## src/rtl/pipe_seq_pkg.sv

```systemverilog
// Shared types and constants for the frame-pipeline sequencer.
package pipe_seq_pkg;

  typedef enum logic [1:0] {
    IDLE,
    RUN,
    ERR
  } state_t;

  localparam int MAX_STAGES  = 8;
  localparam int ERR_STAGE_W = 3;
  localparam int IDX_W       = $clog2(MAX_STAGES);

endpackage

```

## src/rtl/pipe_seq_watchdog.sv

```systemverilog
// Per-stage watchdog: counts cycles since the last clear and flags expiry
// when the count reaches a non-zero limit.
module pipe_seq_watchdog #(
  parameter int TMO_W = 16
) (
  input  logic             clk,
  input  logic             rst,
  input  logic             clear,
  input  logic             count_en,
  input  logic [TMO_W-1:0] limit,
  output logic             expire
);

  logic [TMO_W-1:0] cnt_q, cnt_d;

  always_comb begin
    cnt_d = cnt_q;
    if (clear) begin
      cnt_d = '0;
    end else if (count_en) begin
      cnt_d = cnt_q + 1'b1;
    end
  end

  always_ff @(posedge clk or posedge rst) begin
    if (rst) begin
      cnt_q <= '0;
    end else begin
      cnt_q <= cnt_d;
    end
  end

  // Expiry is not masked by clear, so it beats a done arriving in the same cycle.
  assign expire = count_en && (limit != '0) && (cnt_q == limit);

endmodule

```

## src/rtl/pipe_seq_ctrl.sv

```systemverilog
// Frame-pipeline sequencer: steps a frame through NUM_STAGES one-hot stages with
// looping, abort and a frame counter. The watchdog/ERR path exists only with PIPE_SEQ_WATCHDOG_EN.
module pipe_seq_ctrl
  import pipe_seq_pkg::*;
#(
  parameter int NUM_STAGES = 3,
  parameter int TMO_W      = 16,
  parameter int FRAME_W    = 16
) (
  input  logic                   clk,
  input  logic                   rst,
  input  logic                   start,
  input  logic                   loop,
  input  logic                   abort,
  input  logic [NUM_STAGES-1:0]  stage_done,
  input  logic [TMO_W-1:0]       tmo_limit,
  output logic [NUM_STAGES-1:0]  stage_en,
  output logic                   busy,
  output logic                   frame_done,
  output logic                   error,
  output logic [ERR_STAGE_W-1:0] err_stage,
  output logic [FRAME_W-1:0]     frame_cnt
);

  state_t                state_q, state_d;
  logic [IDX_W-1:0]      idx_q, idx_d;
  logic [NUM_STAGES-1:0] stage_en_q, stage_en_d;
  logic                  busy_q, busy_d;
  logic                  frame_done_q, frame_done_d;
  logic [FRAME_W-1:0]    frame_cnt_q, frame_cnt_d;
  logic                  done_hit;
  logic                  last_stage;

`ifdef PIPE_SEQ_WATCHDOG_EN
  logic                   error_q, error_d;
  logic [ERR_STAGE_W-1:0] err_stage_q, err_stage_d;
  logic                   wd_clear;
  logic                   wd_count_en;
  logic                   wd_expire;

  // The counter restarts whenever a stage is (re)entered or the sequencer leaves RUN.
  assign wd_clear    = (state_q != RUN) || done_hit || abort;
  assign wd_count_en = (state_q == RUN);

  pipe_seq_watchdog #(
    .TMO_W(TMO_W)
  ) u_watchdog (
    .clk     (clk),
    .rst     (rst),
    .clear   (wd_clear),
    .count_en(wd_count_en),
    .limit   (tmo_limit),
    .expire  (wd_expire)
  );
`else
  logic unused_tmo_limit;
  assign unused_tmo_limit = ^tmo_limit;
`endif

  // Only the done strobe of the active stage counts; the others are ignored.
  always_comb begin
    done_hit = 1'b0;
    for (int i = 0; i < NUM_STAGES; i++) begin
      if (idx_q == IDX_W'(i)) begin
        done_hit = stage_done[i];
      end
    end
  end

  assign last_stage = (idx_q == IDX_W'(NUM_STAGES - 1));

  always_comb begin
    state_d      = state_q;
    idx_d        = idx_q;
    frame_done_d = 1'b0;
    frame_cnt_d  = frame_cnt_q;
`ifdef PIPE_SEQ_WATCHDOG_EN
    error_d      = error_q;
    err_stage_d  = err_stage_q;
`endif
    case (state_q)
      IDLE: begin
        if (start) begin
          state_d = RUN;
          idx_d   = '0;
        end
      end
      RUN: begin
        if (abort) begin
          state_d = IDLE;
          idx_d   = '0;
`ifdef PIPE_SEQ_WATCHDOG_EN
        end else if (wd_expire) begin
          state_d     = ERR;
          error_d     = 1'b1;
          err_stage_d = ERR_STAGE_W'(idx_q);
`endif
        end else if (done_hit) begin
          if (last_stage) begin
            frame_done_d = 1'b1;
            frame_cnt_d  = frame_cnt_q + 1'b1;
            idx_d        = '0;
            state_d      = loop ? RUN : IDLE;
          end else begin
            idx_d = idx_q + 1'b1;
          end
        end
      end
`ifdef PIPE_SEQ_WATCHDOG_EN
      ERR: begin
        if (abort) begin
          state_d = IDLE;
          idx_d   = '0;
          error_d = 1'b0;
        end
      end
`endif
      default: begin
        state_d = IDLE;
        idx_d   = '0;
      end
    endcase
  end

  // Outputs are decoded from the next state so they appear on the edge that enters it.
  always_comb begin
    stage_en_d = '0;
    busy_d     = 1'b0;
    if (state_d == RUN) begin
      stage_en_d = NUM_STAGES'(1) << idx_d;
      busy_d     = 1'b1;
    end
  end

  always_ff @(posedge clk or posedge rst) begin
    if (rst) begin
      state_q      <= IDLE;
      idx_q        <= '0;
      stage_en_q   <= '0;
      busy_q       <= 1'b0;
      frame_done_q <= 1'b0;
      frame_cnt_q  <= '0;
`ifdef PIPE_SEQ_WATCHDOG_EN
      error_q      <= 1'b0;
      err_stage_q  <= '0;
`endif
    end else begin
      state_q      <= state_d;
      idx_q        <= idx_d;
      stage_en_q   <= stage_en_d;
      busy_q       <= busy_d;
      frame_done_q <= frame_done_d;
      frame_cnt_q  <= frame_cnt_d;
`ifdef PIPE_SEQ_WATCHDOG_EN
      error_q      <= error_d;
      err_stage_q  <= err_stage_d;
`endif
    end
  end

  assign stage_en   = stage_en_q;
  assign busy       = busy_q;
  assign frame_done = frame_done_q;
  assign frame_cnt  = frame_cnt_q;
`ifdef PIPE_SEQ_WATCHDOG_EN
  assign error      = error_q;
  assign err_stage  = err_stage_q;
`else
  assign error      = 1'b0;
  assign err_stage  = '0;
`endif

endmodule

```

## config.mk

```make
export PLATFORM = asap7
export DESIGN_NAME = pipe_seq_ctrl
export DESIGN_NICKNAME = d
export VERILOG_FILES = /design/src/rtl/pipe_seq_pkg.sv /design/src/rtl/pipe_seq_watchdog.sv /design/src/rtl/pipe_seq_ctrl.sv
export SDC_FILE = /design/constraint.sdc
export NUM_CORES = 1
export LEC_CHECK = 0
export BUFFER_PORTS_ARGS = -buffer_cell BUFx2_ASAP7_75t_R
export CORE_MARGIN = 1
export CORE_UTILIZATION = 50
export CORNER = TC
export CTS_CLUSTER_DIAMETER = 25
export DETAILED_ROUTE_END_ITERATION = 12
export PLACE_DENSITY = 0.77
export SYNTH_ARGS = -nofsm -noshare
export SYNTH_HDL_FRONTEND = slang
export SYNTH_SLANG_ARGS = --single-unit
```

## constraint.sdc

```tcl
# times in ps, capacitances in fF
create_clock -name clk -period 275 [get_ports clk]
set_input_delay 27.5 -clock clk [delete_from_list [all_inputs] [get_ports clk]]
set_output_delay 27.5 -clock clk [all_outputs]
set_load 3 [all_outputs]
```

# After elaboration in Yosys (flattened, before gate mapping)
# Cells that the tools add are included.
totals:
  ff_bits: 26
  input_bits: 24
  out_inout_bits: 25
  wordCells: 37
classes:
  addsub: 2
  n_eq_ne: 4
  n_shift: 1
  n_mux: 20
  bitwise: 1
  reduce_logical: 3
op_table:
  columns: ["op", "n"]
  rows:
  - ["16-bit by 1-bit adder with 16-bit output (second input constant)", 1]
  - ["3-bit 2-to-1 mux", 5]
  - ["1-bit 2-to-1 mux", 9]
  - ["2-bit 2-to-1 mux", 4]
  - ["3-bit one-hot mux with 2 select lines", 1]
  - ["2-bit by 1-bit == test with 1-bit output (second input constant)", 2]
  - ["2-bit one-hot mux with 2 select lines", 1]
  - ["4-bit AND reduction", 1]
  - ["3-bit by 1-bit adder with 3-bit output (second input constant)", 1]
  - ["3-bit by 1-bit == test with 1-bit output (second input constant)", 1]
  - ["3-bit by 2-bit == test with 1-bit output (second input constant)", 1]
  - ["3-bit logical NOT", 1]
  - ["1-bit by 3-bit << shifter with 3-bit output (first input constant)", 1]
  - ["2-bit logical NOT", 1]
  - ["1-bit inverter", 1]

# Logic depth before layout (Yosys ltp)
# Gate-level depths: netlist (run 1).
logic_depth:
  ltp_word: 9
  depth_mapped: 5
  depth_no_buf: 5

# Least setup slack after synthesis (run 1)
# No wires, ideal clock.
synth_timing:
  kind: "reg2reg"
  startpoint: "reg, netlist name busy"
  endpoint: "reg frame_cnt_q[4] (netlist: frame_cnt[4])"
  setup_ps: 28.5
  arrival_time_ps: 239.5
  required_time_ps: 246.5
  slack_ps: 7.0
  path_stages_with_launch: 6
  n_path_buf: 1
  period_less_slack_ps: 268.0
  cell_sequence: "DFFASRHQNx1 -> OR2x2 -> OR5x1 -> BUFx6f -> OR4x1 -> XNOR2x1"
synth_lines:
  columns: ["item", "line_no", "text"]
  rows:
  - ["to (signal assigned)", "pipe_seq_ctrl.sv:153", "frame_cnt_q <= frame_cnt_d;"]
  - ["to (decl)", "pipe_seq_ctrl.sv:30", "logic [FRAME_W-1:0] frame_cnt_q, frame_cnt_d;"]

==> results of run 1 <==
-- layout make-up --
| cell class | count | area [µm²] |
|---|---|---|
| clock buffers | 4 | 0.394 |
| fillers | 190 | 10.4 |
| inverters | 27 | 1.18 |
| multi-input cells | 58 | 6.94 |
| flip-flops and latches | 24 | 9.10 |
| well taps | 42 | 1.22 |
| tie cells | 28 | 1.22 |
| repair buffers | 38 | 2.87 |
-- tightest hold or removal path, cell delays in order --
cell     delay [ps]
BUFx2            16
AO21x1           19
AOI21x1           7
BUFx2            17
-- what timing repair did --
| item | 4_1_cts | 5_1_grt |
|---|---|---|
| hold endpoints to repair | 1 | 0 |
| hold buffers | 3 | 0 |
| endpoints found under the setup margin | 0 | 0 |
| setup buffers | 0 | 0 |
-- logic make-up after synthesis --
family / after synthesis
and+or+nand+nor: 33
buffers and inverters: 32
DFF: 24
xor gates and xnor gates: 14
AOI/OAI and AO/OA: 11
other: 2
-- registers in the layout (all words and copies together), names as in the netlist --
signal and cells:
busy 1, frame_cnt 16, frame_done 1, idx_q 3, stage_en 3
-- stage by stage --
| step | std cells | hold slack [ps] | area (µm²) | total power (W) | worst slack (ps) |
|---|---|---|---|---|---|
| 2_1_floorplan | 142 | 23.8 | 18.9 | 0.0000951 | 7.02 |
| 4_1_cts | 221 | 15.6 | 22.9 | 0.000156 | 16.0 |
| 3_5_place_dp | 214 | 46.6 | 22.3 | 0.000104 | 20.2 |
| 6_report | 221 | 16.1 | 22.9 | 0.000156 | 15.1 |
| 5_1_grt | 221 | 16.4 | 22.9 | 0.000161 | 9.71 |
| 3_3_place_gp | 214 | 45.1 | 22.3 | 0.000103 | 23.8 |
-- routing by layer --
metal	routed length [µm]	track usage [%]	share of wire (%)	vias up
M7	0	0	0	-
M6	0	0	0	0
M5	22	3.12	7.1	0
M4	26	2.25	8.4	21
M3	154	13.6	50	60
M2	106	13.4	34	662
M1	-	-	-	461
-- cells in the mapped netlist, types with 3 or more instances --
| cell | instances | share of area, % |
|---|---|---|
| INVx1 | 27 | 6.7 |
| DFFASRHQNx1 | 24 | 51 |
| OR4x1 | 9 | 5.2 |
| OR3x1 | 7 | 3.5 |
| XNOR2x1 | 7 | 6.9 |
| XNOR2x2 | 7 | 6.3 |
| OR5x1 | 5 | 3.3 |
| AND3x1 | 4 | 2.0 |
| BUFx2 | 4 | 1.6 |
| AND2x2 | 3 | 1.5 |
| OAI21x1 | 3 | 2.0 |
-- how the worst max path moves through the flow --
stage | cells after the start | end | startpoint | slack, ps
6_report | 5 | frame_cnt[8] | busy | 15
5_1_grt | 5 | frame_cnt[8] | busy | 10
4_1_cts | 5 | frame_cnt[8] | busy | 16
3_5_place_dp | 5 | frame_cnt[12] | busy | 20
3_3_place_gp | 5 | frame_cnt[8] | busy | 24
2_1_floorplan | 5 | frame_cnt[4] | busy | 7
-- placed cells by master (no fill, tap or decap), drive strengths merged --
cell type	Yosys	routed
BUF	5	42
INV	27	27
DFFASRHQN	24	24
TIEHI	1	24
XNOR2	14	14
OR4	9	9
OR3	7	7
OR5	5	5
AND3	4	4
TIELO	1	4
OAI21	3	3
AND2	3	3
OR2	2	2
NAND2	2	2
AO22	2	2
AOI21	2	2
NOR2	1	1
OA22	1	1
AO31	1	1
AO21	1	1
AO32	1	1
-- report_power, final --
group          internal [W]  switching (W)
Combinational     0.0000124      0.0000195
Sequential        0.0000678     0.00000241
Clock             0.0000235      0.0000306
==> reports/results.tsv, run 1 <==
metric	value	unit
status	completed	
CORE AREA	33.4	µm²
Yosys reg bits	24	
min cycle time layout	260	ps
clk sinks	24	
CP max FO	6	
Critical Path Max Stage Delay	68	ps
area growth from synthesis to layout	29.3	%
CTS tree	done	
syn avg cell area	0.153	µm²
reg2reg setup slack	15	ps
largest family of logic cells by synthesized area	simple AND/OR/NAND/NOR gates	
# DRC	0	
# setup viols final	0	
Peak VDD IR	5130	µV
Post-Synthesis Cells	116	
root buffer cell	BUFx2	
hold path start	abort	
maximum clock path buffer count	2	
Main synth FF type	DFFASRHQNx1	
Slowest cell on crit path	DFFASRHQNx1	
Die W	7.96	µm
Worst Setup Start Kind	flop	
Hold Path Sink	idx_q[2]	
relative slew slack	37.3	%
DP Wirelength	245	µm
Synth async-reset ratio	100	%
adder-cell share of the synthesized area	0	%
remaining global-route overflow	0	
post-synthesis sequential area ratio	51.3	%
Ys Warns	1	
Worst Path Required	307	ps
Leakage Power	17.1	nW
I/O Buffers	28	
First-pass DRT Iterations	2	
routed vias	1204	
wire per inst	1.40	µm
final setup TNS	0	ps
Max Fclk	3850	MHz
FP Rows	21	
CTS resizes	0	
critical path data arrival time	292	ps
vias in the first global route	1210	
crit path kind	flop to flop	
Synth cell types	23	
first-pass GRT wire length	520	µm
Fin. Hold Viols	0	
RSZ-0062 raised after global routing	false	
Chip Height	7.96	µm
actual slew at the worst max-slew pin	201	ps
Tcrit/Tclk final	94.5	%
share of layout cells above drive strength 1	31.3	%
die area	63.3	µm²
compound-cell area share of the yosys netlist	8.05	%
RD Place Congestion	0.481	
All-Layer GR Usage	6.60	%
critical path's top delay family	simple AND/OR/NAND/NOR gates	
final WL	309	µm
clock-pin transition on the worst setup and hold timing paths	39	ps
fin util	68.7	%
reg2reg end	frame_cnt[8]	
simple-gate share of the synthesized area	17.8	%
synthesized area	17.7	µm²
H-Tree Depth	1	
Cell Chain, Critical Path	OR2x2 -> OR5x1 -> BUFx3 -> OR4x1 -> XNOR2x1	
largest net degree at the start of global routing	25	
clk_skew	4.82	ps
Max Cap Viol	0	
DRT antenna net count	0	
average vias per placed instance	5.45	
nets	204	
ANT cells	0	
worst hold stages	4	
Reg2Reg Depth	5	
CP endpoint kind	flop	
worst r2r src	busy	
Clock Latency Late Sink	49	ps
xor and xnor area share after synthesis	13.2	%
pwr/cell area	6810	nW/µm²
Slew Limit Fails	0	
Iteration-0 DRC Markers	21	
I/O pin cnt	49	
worst hold path class	input pin to flop	
TritonCTS buffer count	3	
WP buf/inv	1	
Initial Utilization	53.2	%
Note: power is estimated with default switching activity, not from simulation.
==> run 2, diff against run 1 <==
CORE_UTILIZATION = 42   (was 50)
PLACE_DENSITY = 0.66   (was 0.77)
==> run 2 against run 1 <==
Against the previous run: maximum frequency rose by 0.39%; clock power fell by 26%; non-clock buffer count did not move; total power fell by 9.2%; global-route usage fell by 1.0 points; first-iteration DRC count rose by 29%; combinational power barely moved; sequential power barely moved; setup slack improved by 1.0 ps; critical path type unchanged; largest power group unchanged.
==> reports/results.tsv, run 2 (synthesized netlist as in run 1, its figures left out) <==
metric	value	unit
status	completed	
maximum clock path buffer count	2	
CTS resizes	0	
FP Rows	23	
CORE AREA	39.9	µm²
die area	72.2	µm²
most common cell after layout, fill and taps aside	BUFx2	
Internal Power	0.0000918	W
worst hold path class	input pin to flop	
nets	204	
Iteration-0 DRC Markers	27	
clk_skew	4.22	ps
critical path data arrival time	289	ps
P_sw	0.0000501	W
Leakage Power	16.8	nW
M3 wire len	155	µm
I/O pin cnt	49	
root buffer cell	BUFx2	
CTS tree	done	
# Post-CTS Setup Buffers	0	
Worst Path Required	306	ps
Critical Path Max Stage Delay	67	ps
Tcrit/Tclk final	94.1	%
# DRC	0	
Max Fclk	3860	MHz
RSZ-0062 raised after global routing	false	
Hold WS	19.0	ps
clk sinks	24	
Worst Setup Start Kind	flop	
CP max FO	6	
first-pass GRT wire length	499	µm
final setup TNS	0	ps
crit path kind	flop to flop	
Clk pwr share	28.1	%
Initial Utilization	44.5	%
Comb pwr share	22.5	%
DP Wirelength	250	µm
pwr/cell area	6200	nW/µm²
max reg flops	16	
Slew Limit Fails	0	
share of layout cells above drive strength 1	30.9	%
reg2reg setup slack	16	ps
ANT cells	0	
clock-pin transition on the worst setup and hold timing paths	37	ps
min cycle time layout	259	ps
RD Place Congestion	0.480	
area growth from synthesis to layout	28.9	%
Sw Ratio	35.3	%
Fin. Hold Viols	0	
First-pass DRT Iterations	3	
fillers	222	
Slowest cell on crit path	DFFASRHQNx1	
relative slew slack	37.8	%
CTS Hold Buffers Added	1	
Seq pwr share	49.5	%
Chip Height	8.50	µm
most frequent cells in the layout	BUFx2, INVx1, DFFASRHQNx1, TIEHIx1, OR4x1	
M2 WL	108	µm
routed vias	1218	
# setup viols final	0	
TritonCTS buffer count	3	
H-Tree Depth	1	
I/O Buffers	28	
remaining global-route overflow	0	
CP endpoint kind	flop	
vias in the first global route	1195	
Cell Chain, Critical Path	OR2x2 -> OR5x1 -> BUFx3 -> OR4x1 -> XNOR2x1	
Die W	8.50	µm
Peak VDD IR	2290	µV
All-Layer GR Usage	5.56	%
average vias per placed instance	5.44	
M4 wire len	27	µm
actual slew at the worst max-slew pin	199	ps
wire per inst	1.38	µm
largest net degree at the start of global routing	25	
Max Cap Viol	0	
Clock Latency Late Sink	48	ps
DRT antenna net count	0	
final WL	308	µm
==> run 2: cell types whose count changed in the layout (fill, tap and decap cells not counted), sizes merged <==
cell,delta
BUF,-1
==> run 2: per-stage QoR <==
stage                     util, %  std cells  total power (W)  setup WS, ps  area, µm²
after global routing         57.3        224         0.000147          9.84       22.9
after global placement       56.2        218         0.000104          22.6       22.4
after floorplan                 -        142        0.0000951          7.02       18.9
after CTS                    57.0        222         0.000143          16.4       22.7
final                        57.3        224         0.000142          16.1       22.9
after detailed placement     56.2        218         0.000104          21.0       22.4
==> run 2: final timing paths <==
check | startpoint | endpoint | depth (start not counted)
max | busy | frame_cnt[8] | 5
min | abort | idx_q[2] | 4
max reg2reg | busy | frame_cnt[8] | 5
min reg2reg | frame_cnt[15] | frame_cnt[15] | 2
max in group asynchronous | rst | idx_q[2] | 2
min in group asynchronous | rst | frame_cnt[13] | 2
==> run 2: area by class of cell <==
cell class	count	area [µm²]	share of cell area, %
tie	28	1.22	5.35
sequential	24	9.10	39.8
multi-input combinational	58	6.94	30.3
inverter	27	1.18	5.16
tap	46	1.34	5.86
clock buffer	3	0.219	0.956
timing repair buffer	38	2.87	12.6
==> run 2: power groups by stage <==
stage	sequential, W	combinational (W)	clock [W]
finish	0.0000702	0.0000319	0.0000398
global route	0.0000704	0.0000338	0.0000432
CTS	0.0000702	0.0000317	0.0000411
detailed placement	0.0000727	0.0000314	0
global placement	0.0000726	0.0000310	0
floorplan	0.0000741	0.0000210	0
==> run 2: critical path: cells and delay by family, from the launching register on <==
family        cells  cell delay, ps
simple gates      3             131
flops             1              67
buf+inv           1              29
xor+xnor          1              14
==> run 2: routing by layer <==
layer | GRT usage (%) | part of all wire, %
M7 | 0 | 0
M5 | 2.56 | 5.2
M4 | 2.14 | 8.8
M3 | 10.9 | 50
M6 | 0 | 0
M2 | 11.8 | 35
